$ cat config.mk
export PLATFORM = asap7
export DESIGN_NAME = bcd_seg_scanner
export DESIGN_NICKNAME = d
export VERILOG_FILES = /design/src/rtl/bcd_disp_pkg.sv /design/src/rtl/bcd_to_seg.sv /design/src/rtl/bcd_seg_scanner.sv
export SDC_FILE = /design/constraint.sdc
export NUM_CORES = 1
export LEC_CHECK = 0
export BUFFER_PORTS_ARGS = -buffer_cell BUFx2_ASAP7_75t_R
export CORE_ASPECT_RATIO = 1.25
export CORE_MARGIN = 1.2
export CORE_UTILIZATION = 58
export CORNER = TC
export DETAILED_ROUTE_END_ITERATION = 8
export GPL_TIMING_DRIVEN = 0
export PLACE_DENSITY = 0.81
export RECOVER_POWER = 50
export SLEW_MARGIN = 40
export SYNTH_ARGS = -nofsm -noshare
export SYNTH_HDL_FRONTEND = slang
export SYNTH_SLANG_ARGS = --single-unit
$ cat constraint.sdc
# times in ps, capacitances in fF
create_clock -name CLK -period 400 [get_ports CLK]
set_input_delay 80 -clock CLK [delete_from_list [all_inputs] [get_ports CLK]]
set_output_delay 80 -clock CLK [all_outputs]
set_load 5 [all_outputs]
$ cat src/rtl/bcd_disp_pkg.sv
// Shared types and segment constants for the BCD seven-segment display path.
// Segment encoding is active-low {g,f,e,d,c,b,a}.
package bcd_disp_pkg;

  typedef logic [6:0] seg_t;

  typedef enum logic {
    ST_LOAD = 1'b0,
    ST_SCAN = 1'b1
  } scan_state_e;

  localparam seg_t SEG_DIGIT [10] = '{
    7'h40, 7'h79, 7'h24, 7'h30, 7'h19,
    7'h12, 7'h02, 7'h78, 7'h00, 7'h10
  };
  localparam seg_t       SEG_DASH = 7'h3F;
  localparam seg_t       SEG_OFF  = 7'h7F;
  localparam logic [3:0] BCD_MAX  = 4'd9;

endpackage

$ cat src/rtl/bcd_to_seg.sv
// Combinational BCD to active-low seven-segment decoder; non-BCD codes show a dash.
module bcd_to_seg
  import bcd_disp_pkg::*;
(
  input  logic [3:0] i_bcd,
  output logic [6:0] o_seg_c
);

  always_comb begin
    o_seg_c = SEG_DASH;
    if (i_bcd <= BCD_MAX) begin
      case (i_bcd)
        4'd0:    o_seg_c = SEG_DIGIT[0];
        4'd1:    o_seg_c = SEG_DIGIT[1];
        4'd2:    o_seg_c = SEG_DIGIT[2];
        4'd3:    o_seg_c = SEG_DIGIT[3];
        4'd4:    o_seg_c = SEG_DIGIT[4];
        4'd5:    o_seg_c = SEG_DIGIT[5];
        4'd6:    o_seg_c = SEG_DIGIT[6];
        4'd7:    o_seg_c = SEG_DIGIT[7];
        4'd8:    o_seg_c = SEG_DIGIT[8];
        4'd9:    o_seg_c = SEG_DIGIT[9];
        default: o_seg_c = SEG_DASH;
      endcase
    end
  end

endmodule

$ cat src/rtl/bcd_seg_scanner.sv
// Multiplexed scanner driving NUM_DIGITS BCD digits onto one active-low 7-seg bus.
// Optional brightness PWM via `define BCD_SEG_SCANNER_PWM_EN (adds BRIGHT input).
module bcd_seg_scanner
  import bcd_disp_pkg::*;
#(
  parameter int unsigned NUM_DIGITS  = 4,
  parameter int unsigned REFRESH_DIV = 50000
) (
  input  logic                    CLK,
  input  logic                    CLR,
  input  logic [4*NUM_DIGITS-1:0] DIGITS,
  input  logic [NUM_DIGITS-1:0]   DP_IN,
  input  logic                    BLANK_LZ,
`ifdef BCD_SEG_SCANNER_PWM_EN
  input  logic [2:0]              BRIGHT,
`endif
  output logic [6:0]              SEG,
  output logic                    DP,
  output logic [NUM_DIGITS-1:0]   AN,
  output logic                    SCAN_TICK
);

  localparam int unsigned IDX_W = (NUM_DIGITS > 1) ? $clog2(NUM_DIGITS) : 1;
  localparam int unsigned PRE_W = (REFRESH_DIV > 1) ? $clog2(REFRESH_DIV) : 1;
  localparam int unsigned DIG_W = 4 * NUM_DIGITS;

  scan_state_e           r_state;
  scan_state_e           w_state_nxt;
  logic                  w_load;
  logic                  w_scan;

  logic [PRE_W-1:0]      r_presc;
  logic [IDX_W-1:0]      r_idx;
  logic [DIG_W-1:0]      r_snap_dig;
  logic [NUM_DIGITS-1:0] r_snap_dp;
  logic                  r_snap_blz;

  logic [6:0]            r_seg;
  logic                  r_dp;
  logic [NUM_DIGITS-1:0] r_an;
  logic                  r_tick;

  logic                  w_term;
  logic                  w_wrap;
  logic                  w_on;
  logic                  w_run;
  logic [NUM_DIGITS-1:0] w_blank;
  logic [NUM_DIGITS-1:0] w_an;
  logic [3:0]            w_digit;
  logic                  w_dp_sel;
  logic                  w_blank_sel;
  logic [6:0]            w_seg_c;

  // First edge after reset only loads the snapshot; scanning starts on the next one
  always_ff @(posedge CLK or negedge CLR) begin
    if (!CLR) r_state <= ST_LOAD;
    else      r_state <= w_state_nxt;
  end

  always_comb begin
    w_state_nxt = r_state;
    w_load      = 1'b0;
    w_scan      = 1'b0;
    case (r_state)
      ST_LOAD: begin
        w_load      = 1'b1;
        w_state_nxt = ST_SCAN;
      end
      ST_SCAN: w_scan = 1'b1;
      default: w_state_nxt = ST_LOAD;
    endcase
  end

  assign w_term = w_scan && (r_presc == PRE_W'(REFRESH_DIV - 1));
  assign w_wrap = w_term && (r_idx == IDX_W'(NUM_DIGITS - 1));

  always_ff @(posedge CLK or negedge CLR) begin
    if (!CLR) begin
      r_presc <= '0;
      r_idx   <= '0;
    end else if (w_term) begin
      r_presc <= '0;
      r_idx   <= w_wrap ? '0 : r_idx + IDX_W'(1);
    end else if (w_scan) begin
      r_presc <= r_presc + PRE_W'(1);
    end
  end

`ifdef BCD_SEG_SCANNER_PWM_EN
  logic [2:0]  r_bright;
  logic [31:0] w_thr;
`endif

  // Frame snapshot: inputs only take effect at a frame boundary, so a frame never tears
  always_ff @(posedge CLK or negedge CLR) begin
    if (!CLR) begin
      r_snap_dig <= '0;
      r_snap_dp  <= '0;
      r_snap_blz <= 1'b0;
`ifdef BCD_SEG_SCANNER_PWM_EN
      r_bright   <= '0;
`endif
    end else if (w_load || w_wrap) begin
      r_snap_dig <= DIGITS;
      r_snap_dp  <= DP_IN;
      r_snap_blz <= BLANK_LZ;
`ifdef BCD_SEG_SCANNER_PWM_EN
      r_bright   <= BRIGHT;
`endif
    end
  end

  // A digit is blank while it and every more-significant digit are zero
  always_comb begin
    w_run   = r_snap_blz;
    w_blank = '0;
    for (int i = int'(NUM_DIGITS) - 1; i >= 1; i--) begin
      w_run      = w_run & (r_snap_dig[4*i +: 4] == 4'd0);
      w_blank[i] = w_run;
    end
  end

  always_comb begin
    w_digit     = '0;
    w_an        = '1;
    w_dp_sel    = 1'b0;
    w_blank_sel = 1'b0;
    for (int i = 0; i < int'(NUM_DIGITS); i++) begin
      if (r_idx == IDX_W'(i)) begin
        w_digit     = r_snap_dig[4*i +: 4];
        w_an[i]     = 1'b0;
        w_dp_sel    = r_snap_dp[i];
        w_blank_sel = w_blank[i];
      end
    end
  end

  bcd_to_seg u_dec (
    .i_bcd   (w_digit),
    .o_seg_c (w_seg_c)
  );

`ifdef BCD_SEG_SCANNER_PWM_EN
  assign w_thr = ((32'(r_bright) + 32'd1) * 32'(REFRESH_DIV)) / 32'd8;
  assign w_on  = (32'(r_presc) < w_thr);
`else
  assign w_on  = 1'b1;
`endif

  // Dimmed portion of a slot turns the whole digit off, decimal point included
  always_ff @(posedge CLK or negedge CLR) begin
    if (!CLR) begin
      r_seg  <= SEG_OFF;
      r_dp   <= 1'b1;
      r_an   <= '1;
      r_tick <= 1'b0;
    end else begin
      r_tick <= w_term;
      if (w_scan) begin
        if (w_on) begin
          r_an  <= w_an;
          r_seg <= w_blank_sel ? SEG_OFF : w_seg_c;
          r_dp  <= ~w_dp_sel;
        end else begin
          r_an  <= '1;
          r_seg <= SEG_OFF;
          r_dp  <= 1'b1;
        end
      end
    end
  end

  assign SEG       = r_seg;
  assign DP        = r_dp;
  assign AN        = r_an;
  assign SCAN_TICK = r_tick;

endmodule

Word level (Yosys, flattened, before mapping)
Memories as Yosys holds them, arrays and structs flattened.
Index checks and enable logic that the tools add are counted.
W data, S select, Z words.
{ "op_classes": {"shift": 0, "n_div": 0, "bitwise": 4, "muxes": 22, "order_cmp": 1, "addsub": 2, "eq_ne": 4, "multipliers": 0, "reduce_logical": 8} }
{ "ops": {"columns": ["operator", "count"], "rows": [
  ["$mux W16", 2],
  ["$add A16 B1 Y16 const B", 1],
  ["$eq A16 B16 Y1 const B", 1],
  ["$mux W4", 4],
  ["$mux W7", 2],
  ["$mux W1", 13],
  ["$logic_not A4 Y1", 3],
  ["$eq A2 B2 Y1 const B", 2],
  ["$le A4 B4 Y1 const B", 1],
  ["$and A1 B1 Y1", 3],
  ["$add A2 B1 Y2 const B", 1],
  ["$eq A2 B1 Y1 const B", 1],
  ["$logic_and A1 B1 Y1", 2],
  ["$logic_not A2 Y1", 1],
  ["$mux W2", 1],
  ["$reduce_bool A2 Y1", 1],
  ["$logic_or A1 B1 Y1", 1],
  ["$not A1 Y1", 1]
]} }
{ "totals": {"n_memories": 1, "latch_bits": 0, "mem_bits_rw": 0, "in_bits": 23, "output_inout_bits": 13, "romBits": 112, "regBits": 53} }
{ "mem_list": {"columns": ["memory", "words", "word_bits", "rd", "rd_clocked_by_memory_dff", "write_ports", "line_no", "text"], "rows": [
  ["(name not given)", 16, 7, 1, 0, 0, "bcd_to_seg.sv:12", "case (i_bcd)"]
]} }

Longest topological paths before layout
Gate-level depths: netlist of the first run.
{ "depth": {"word_depth": 8, "depth_mapped": 9} }

Modules after synthesis
A second synthesis of the first run with hierarchy kept.
{ "unflattened": {"cells_unflattened": 360, "hier_area_um2": 51.205} }
{ "modules_own_cells": {"columns": ["module", "area_per_inst_um2", "instances", "cells_each"], "rows": [
  ["bcd_seg_scanner", 49.266, 1, 337],
  ["bcd_to_seg", 1.939, 1, 23]
]} }

Worst setup path before layout of the first run
Ideal clock, no wire load.
{ "synth_timing": {"kind": "register -> register", "startpoint": "reg r_presc[0]", "endpoint": "reg r_presc[15]", "path_buffers": 0, "period_less_slack_ps": 359.8, "setup_slack_ps": 40.2, "stages_incl_launch_ff": 7, "arrival_ps": 351.2, "setup_time_ps": 8.6, "path_cell_list": "DFFASRHQNx1 -> OR5x1 -> OR5x1 -> OR5x1 -> OR3x1 -> OA211x2 -> AO21x1"} }
{ "synth_via": {"elab_chain_cells": 3} }
{ "synth_rtl": {"columns": ["element", "line_no", "text"], "rows": [
  ["start, declared", "bcd_seg_scanner.sv:32", "logic [PRE_W-1:0] r_presc;"],
  ["start signal, assigned", "bcd_seg_scanner.sv:85", "r_presc <= r_presc + PRE_W'(1);"],
  ["$add A16 B1 Y16 or $eq A16 B16 Y1 (tied branches)", "bcd_seg_scanner.sv:85, bcd_seg_scanner.sv:74", null],
  ["$mux W16 or $logic_and A1 B1 Y1 (tied branches)", "bcd_seg_scanner.sv:84, bcd_seg_scanner.sv:74", null],
  ["$mux W16 or $reduce_bool A2 Y1 (tied branches)", null, null]
]} }
Parallel ways exist; a longest one is shown, timed or not. The select of a mux whose other input is x is not followed.
A chain may end at the register's enable or synchronous reset.

Worst setup path after layout of the first run
{ "layout_timing": {"startpoint": "reg r_state", "endpoint": "reg r_snap_dig[11]"} }
{ "layout_via": {"elab_chain_cells": 4} }
{ "layout_rtl": {"columns": ["element", "line_no", "text"], "rows": [
  ["start, declared", "bcd_seg_scanner.sv:27", "scan_state_e r_state;"],
  ["start signal, assigned", "bcd_seg_scanner.sv:57", "else r_state <= w_state_nxt;"],
  ["$mux W1", "bcd_seg_scanner.sv:64", "case (r_state)"],
  ["$logic_and A1 B1 Y1", "bcd_seg_scanner.sv:74", "assign w_term = w_scan && (r_presc == PRE_W'(REFRESH_DIV - 1));"],
  ["net w_term", "bcd_seg_scanner.sv:43", "logic w_term;"],
  ["$logic_and A1 B1 Y1", "bcd_seg_scanner.sv:75", "assign w_wrap = w_term && (r_idx == IDX_W'(NUM_DIGITS - 1));"],
  ["$logic_or A1 B1 Y1", "bcd_seg_scanner.sv:103", "end else if (w_load || w_wrap) begin"],
  ["end signal, assigned", "bcd_seg_scanner.sv:97", "r_snap_dig <= '0;"],
  ["end signal, assigned", "bcd_seg_scanner.sv:104", "r_snap_dig <= DIGITS;"],
  ["end, declared", "bcd_seg_scanner.sv:34", "logic [DIG_W-1:0] r_snap_dig;"]
]} }
The timed path passes the listed nets, and every way through them passes these cells.

==> results.sh, run 1 <==
export IMPL_status="finished, final reports clean"
export IMPL_crit_path_end_kind="flip-flop"
export IMPL_wl_m4_microns=62
export IMPL_cts_htree_levels=2
export IMPL_wl_per_cell_microns=1.48
export IMPL_place_hpwl_microns=469
export IMPL_final_core_util_pct=71.7
export IMPL_antenna_cells_inserted=0
export IMPL_finalWirelength_microns=619
export IMPL_dr_first_iter_drc_count=85
export IMPL_cell_internal_pwr_uw=215
export IMPL_synth_lib_cells_used_distinct=27
export IMPL_cts_hold_buffers=0
export IMPL_initial_core_util_pct=59.7
export IMPL_p_leak_uw=0.0294
export IMPL_num_nets_final=375
export IMPL_required_ps=443
export IMPL_syn_inst=254
export IMPL_worst_endpoint_arrival_ps=430
export IMPL_fp_coreArea_sq_um=64.5
export IMPL_cts_tree="done"
export IMPL_post_route_cells_drive_above_1_share_pct=29.2
export IMPL_min_period_over_period_pct=96.7
export IMPL_synth_ff_type="DFFASRHQNx1_ASAP7_75t_R"
export IMPL_final_max_slew_violation_count=0
export IMPL_clockBufferDepth=2
export IMPL_final_fill_count=377
export IMPL_grtUsageTotal_pct=7.23
export IMPL_rows=33
export IMPL_die_w_microns=9.69
export IMPL_timing_hold_violations_final=0
export IMPL_layout_common_cells="54 x TIEHIx1_ASAP7_75t_R, 53 x DFFASRHQNx1_ASAP7_75t_R, 49 x BUFx2_ASAP7_75t_R"
export IMPL_worst_slew_margin_rel_pct=21.3
export IMPL_tritoncts_num_buffers=5
export IMPL_wl_m3_microns=319
export IMPL_critical_path_reg2reg_startpoint="r_state$_DFF_PN0_"
export IMPL_p_comb_share_pct=27.2
export IMPL_setup_violations_final=0
export IMPL_detail_route_first_pass_iterations=3
export IMPL_syn2layout_area_growth_pct=20.2
export IMPL_period_minus_slack_ps=387
export IMPL_route_layer_m2_wl_microns=216
export IMPL_seq_power_share_pct=50.4
export IMPL_syn_mean_instance_area_sq_um=0.152
export IMPL_clock_latency_of_the_later_clocked_register_in_the_worst_skew_pair_ps=60
export IMPL_cts_resized=0
export IMPL_number_of_vias_after_detailed_routing=2565
export IMPL_port_buffers=35
export IMPL_final_weighted_congestion_of_routability_driven_global_placement=0.533
export IMPL_power_share_switching_pct=34.3
export IMPL_ir_drop_v=0.00230
export IMPL_tns_ps=0
export IMPL_criticalPathCategory="reg2reg"
export IMPL_synth_seq_area_share_pct=52.2
export IMPL_antenna_left=0
export IMPL_cts_num_sinks=53
export IMPL_power_density_nw_per_um2=7080
export IMPL_timing_critical_path_fanout_max=10
export IMPL_path_clk_slew_ps=50
export IMPL_min_path_type="in2reg"
export IMPL_ioPinCount=36
export IMPL_synth_seq_cells=53
export IMPL_power_share_clock_pct=22.5
export IMPL_max_capacitance_violation_count=0
export IMPL_mostFrequentLayoutCell="TIEHIx1_ASAP7_75t_R"
export IMPL_synth_async_reset_ratio_pct=100
export IMPL_maxClockFrequency_mhz=2580
export IMPL_grt_first_pass_wirelength_microns=1070
export IMPL_finClkSkew_ps=7.27
export IMPL_hp_start="DIGITS[5]"
export IMPL_tightestPinTransition_ps=252
export IMPL_post_cts_setup_buffers=0
export IMPL_synthesis_yosys_warnings=1
export IMPL_via_per_inst=6.12
export IMPL_crit_start_category="flip-flop"
export IMPL_p_switching_uw=113
export IMPL_startpoint="r_state$_DFF_PN0_"
export IMPL_fp_dieArea_sq_um=111
export IMPL_grt_overflow_total=0
export IMPL_synth_area_sq_um=38.5
export IMPL_detail_route_drc_violations=0
export IMPL_grt_start_max_net_pins=54
export IMPL_setup_repair_after_global_routing_missed_its_margin="no"
export IMPL_ctsRootBufferMaster="BUFx2_ASAP7_75t_R"
export IMPL_via_count_of_the_first_global_routing_pass=2441
export IMPL_die_y_microns=11.5
==> power by group through the flow <==
stage | sequential (uW) | combinational, uW | clock, uW
CTS | 166 | 81.5 | 73.7
global placement | 170 | 80.1 | 0
detailed placement | 170 | 81.4 | 0
finish | 165 | 88.9 | 73.7
floorplan | 167 | 66.5 | 0
global route | 167 | 93.4 | 78.0
==> cells by family after synthesis <==
| family | synth area share (%) |
|---|---|
| AOI/OAI and AO/OA | 18.7 |
| xor gates and xnor gates | 4.58 |
| buffers and inverters | 5.91 |
| DFF | 52.2 |
| other | 0.114 |
| and+or+nand+nor | 18.5 |
==> worst max-delay path, cell delays in order (launching register included) <==
cell and delay (ps):
DFFASRHQNx1_ASAP7_75t_R 77, OR5x1_ASAP7_75t_R 67, OR5x1_ASAP7_75t_R 52, OR3x1_ASAP7_75t_R 44, INVx2_ASAP7_75t_R 23, AO21x1_ASAP7_75t_R 22
BUFx3_ASAP7_75t_R 23, BUFx2_ASAP7_75t_R 35, AO21x1_ASAP7_75t_R 25
==> layout make-up <==
type,instances,area [sq um],share of cell area (%)
well taps,66,1.92,4.16
repair buffers,38,2.81,6.08
multi-input cells,158,16.1,34.8
plain buffers,12,0.948,2.05
tie cells,54,2.36,5.11
inverters,30,1.33,2.87
clock buffers,6,0.539,1.17
clock inverters,2,0.160,0.347
flip-flops and latches,53,20.1,43.4
==> flip-flops by register name, summed over array words and instances, names as in the netlist <==
signal and count:
r_snap_dig 16, r_snap_dp 4, r_snap_blz 1, r_state 1
AN 4, DP 1, r_idx 2, r_presc 16
SCAN_TICK 1, SEG 7
==> layer usage <==
layer / up-vias / part of all wire, % / GRT usage [%]
M7: - / 0 / 0
M6: 0 / 0 / 0
M5: 0 / 3.2 / 2.20
M4: 21 / 10 / 2.65
M3: 140 / 52 / 14.8
M2: 1420 / 35 / 15.8
M1: 984 / - / -
==> per-stage QoR <==
stage               cell area, sq um  hold WS, ps  worst slack, ps  total power, uW  instances
detailed placement              45.3         57.4             19.4              252        408
floorplan                       40.8         53.3             40.2              234        307
finish                          46.2         30.1             13.0              328        419
CTS                             46.0         31.1             11.6              321        416
global placement                45.3         56.9             23.4              250        408
global route                    46.2         27.2            0.641              338        419
==> worst paths after layout <==
check                                              to  slack [ps]  cells after the start
hold / removal              r_snap_dig[5]$_DFFE_PN0P_          30                      2
setup reg to reg           r_snap_dig[11]$_DFFE_PN0P_          13                      8
max in group asynchronous           AN[3]$_DFFE_PN1P_         234                      1
setup / recovery           r_snap_dig[11]$_DFFE_PN0P_          13                      8
hold reg to reg                    SEG[3]$_DFFE_PN1P_          55                      1
min in group asynchronous  r_snap_dig[13]$_DFFE_PN0P_          63                      1
==> cells in the mapped netlist (2+ instances only) <==
| cell type | n | area (sq um) |
|---|---|---|
| DFFASRHQNx1_ASAP7_75t_R | 53 | 20.1 |
| AO21x1_ASAP7_75t_R | 31 | 2.71 |
| INVx1_ASAP7_75t_R | 29 | 1.27 |
| NOR2x1_ASAP7_75t_R | 29 | 2.54 |
| NAND2x1_ASAP7_75t_R | 13 | 1.14 |
| OA211x2_ASAP7_75t_R | 11 | 1.28 |
| OR3x1_ASAP7_75t_R | 11 | 0.962 |
| BUFx2_ASAP7_75t_R | 9 | 0.656 |
| OR2x2_ASAP7_75t_R | 9 | 0.787 |
| AOI22x1_ASAP7_75t_R | 7 | 1.02 |
| OA21x2_ASAP7_75t_R | 7 | 0.714 |
| OAI21x1_ASAP7_75t_R | 7 | 0.816 |
| AND2x2_ASAP7_75t_R | 6 | 0.525 |
| XNOR2x2_ASAP7_75t_R | 6 | 0.962 |
| XOR2x2_ASAP7_75t_R | 5 | 0.802 |
| OR5x1_ASAP7_75t_R | 4 | 0.467 |
| AND3x1_ASAP7_75t_R | 3 | 0.262 |
| AOI21x1_ASAP7_75t_R | 3 | 0.350 |
| AND5x1_ASAP7_75t_R | 2 | 0.233 |
| BUFx3_ASAP7_75t_R | 2 | 0.175 |
Note: power is estimated with default switching activity, not from simulation.
==> inputs of run 2 (changes only) <==
CORE_MARGIN = 2   (was 1.2)
==> results.sh, run 2 (synthesis gave the netlist of run 1 again) <==
export IMPL_cts_tree="done"
export IMPL_period_minus_slack_ps=387
export IMPL_power_density_nw_per_um2=7150
export IMPL_port_buffers=35
export IMPL_layout_common_cells="54 x TIEHIx1_ASAP7_75t_R, 53 x DFFASRHQNx1_ASAP7_75t_R, 50 x BUFx2_ASAP7_75t_R"
export IMPL_cts_htree_levels=2
export IMPL_antenna_cells_inserted=0
export IMPL_wl_per_cell_microns=1.55
export IMPL_die_w_microns=11.3
export IMPL_path_delay_family="simple AND/OR/NAND/NOR gates"
export IMPL_p_leak_uw=0.0293
export IMPL_crit_path_end_kind="flip-flop"
export IMPL_final_fill_count=357
export IMPL_maxClockFrequency_mhz=2580
export IMPL_post_cts_setup_buffers=0
export IMPL_ctsRootBufferMaster="BUFx2_ASAP7_75t_R"
export IMPL_setup_violations_final=0
export IMPL_num_nets_final=372
export IMPL_detail_route_first_pass_iterations=3
export IMPL_post_route_cells_drive_above_1_share_pct=28.6
export IMPL_syn2layout_area_growth_pct=19.8
export IMPL_via_count_of_the_first_global_routing_pass=2362
export IMPL_timing_hold_violations_final=0
export IMPL_detail_route_drc_violations=0
export IMPL_rows=33
export IMPL_final_max_slew_violation_count=0
export IMPL_grt_first_pass_wirelength_microns=1090
export IMPL_number_of_vias_after_detailed_routing=2510
export IMPL_final_setup_worst_slack_ps=13.1
export IMPL_cts_hold_buffers=0
export IMPL_final_weighted_congestion_of_routability_driven_global_placement=0.558
export IMPL_timing_critical_path_slowest_stage_cell="DFFASRHQNx1_ASAP7_75t_R"
export IMPL_mostFrequentLayoutCell="TIEHIx1_ASAP7_75t_R"
export IMPL_finalWirelength_microns=644
export IMPL_required_ps=442
export IMPL_clockBufferDepth=2
export IMPL_setup_repair_after_global_routing_missed_its_margin="no"
export IMPL_tns_ps=0
export IMPL_status="finished, final reports clean"
export IMPL_cts_resized=0
export IMPL_worst_endpoint_arrival_ps=428
export IMPL_finClkSkew_ps=6.71
export IMPL_via_per_inst=6.03
export IMPL_dr_first_iter_drc_count=64
export IMPL_tightestPinTransition_ps=254
export IMPL_grtUsageTotal_pct=5.68
export IMPL_worstPathCellList="OR5x1, OR5x1, OR3x1, INVx2, AO21x1, BUFx3, BUFx2, AO21x1"
export IMPL_max_capacitance_violation_count=0
export IMPL_path_clk_slew_ps=46
export IMPL_clock_latency_of_the_later_clocked_register_in_the_worst_skew_pair_ps=59
export IMPL_place_hpwl_microns=503
export IMPL_timing_critical_path_fanout_max=10
export IMPL_criticalPathCategory="reg2reg"
export IMPL_grt_start_max_net_pins=54
export IMPL_initial_core_util_pct=60.1
export IMPL_fp_coreArea_sq_um=64.0
export IMPL_worst_slew_margin_rel_pct=20.7
export IMPL_ir_drop_v=0.00227
export IMPL_dp_worst_setup_slack_ps=22.2
export IMPL_antenna_left=0
export IMPL_timing_critical_path_slowest_cell_delay_ps=82
export IMPL_crit_start_category="flip-flop"
export IMPL_grt_overflow_total=0
export IMPL_die_y_microns=13.1
export IMPL_ioPinCount=36
export IMPL_critPathBufInv=3
export IMPL_tritoncts_num_buffers=5
export IMPL_fp_dieArea_sq_um=148
export IMPL_min_path_type="in2reg"
export IMPL_min_period_over_period_pct=96.7
export IMPL_cts_num_sinks=53
-- run 2: changes by cell type in the layout (fill, tap and decap cells not counted), sizes merged --
cell  delta
BUF      -1
INV      -2
-- run 2: final timing paths --
path	startpoint	to	slack [ps]	cells past startpoint
worst max-delay path	r_presc[0]$_DFFE_PN0P_	r_snap_dig[12]$_DFFE_PN0P_	13	8
worst min-delay path	DIGITS[6]	r_snap_dig[6]$_DFFE_PN0P_	32	2
worst max register to register	r_presc[0]$_DFFE_PN0P_	r_snap_dig[12]$_DFFE_PN0P_	13	8
worst min register to register	SEG[1]$_DFFE_PN1P_	SEG[1]$_DFFE_PN1P_	55	1
max in group asynchronous	CLR	AN[1]$_DFFE_PN1P_	227	1
min in group asynchronous	CLR	r_snap_dig[14]$_DFFE_PN0P_	63	1
-- run 2: worst reg2reg max path, stage delays in order (launching register included) --
cell and delay, ps:
DFFASRHQNx1_ASAP7_75t_R 82, OR5x1_ASAP7_75t_R 63, OR5x1_ASAP7_75t_R 52, OR3x1_ASAP7_75t_R 45, INVx2_ASAP7_75t_R 24, AO21x1_ASAP7_75t_R 22
BUFx3_ASAP7_75t_R 24, BUFx2_ASAP7_75t_R 35, AO21x1_ASAP7_75t_R 26
-- run 2: final cells by class --
type	count	area (sq um)	area share, %
clock buffer	8	0.846	1.83
inverter	30	1.33	2.88
buffer	12	0.948	2.05
sequential	53	20.1	43.6
tap	66	1.92	4.17
timing repair buffer	35	2.55	5.53
multi-input combinational	158	16.1	34.9
tie	54	2.36	5.12
-- run 2: per-layer routing --
metal | vias to the layer above | GRT usage [%] | wire length, microns
M3 | 115 | 11.5 | 317
M5 | 0 | 1.93 | 25
M2 | 1397 | 11.8 | 232
M4 | 20 | 2.59 | 68
M6 | 0 | 0 | 0
M7 | - | 0 | 0
M1 | 978 | - | -
-- run 2: power by group --
group	internal, uW	switching [uW]
Combinational	41.2	40.3
Sequential	145	20.7
Clock	36.1	46.5
-- run 2: stage by stage --
| stage | cell area (sq um) | instances | util [%] | power, uW | hold WS [ps] |
|---|---|---|---|---|---|
| after global routing | 46.1 | 416 | 72.1 | 341 | 28.8 |
| after detailed placement | 45.3 | 408 | 70.8 | 252 | 56.9 |
| after floorplan | 40.8 | 307 | - | 234 | 53.3 |
| final | 46.1 | 416 | 72.1 | 330 | 32.0 |
| after global placement | 45.3 | 408 | 70.8 | 250 | 56.8 |
| after CTS | 46.1 | 416 | 72.1 | 331 | 32.4 |
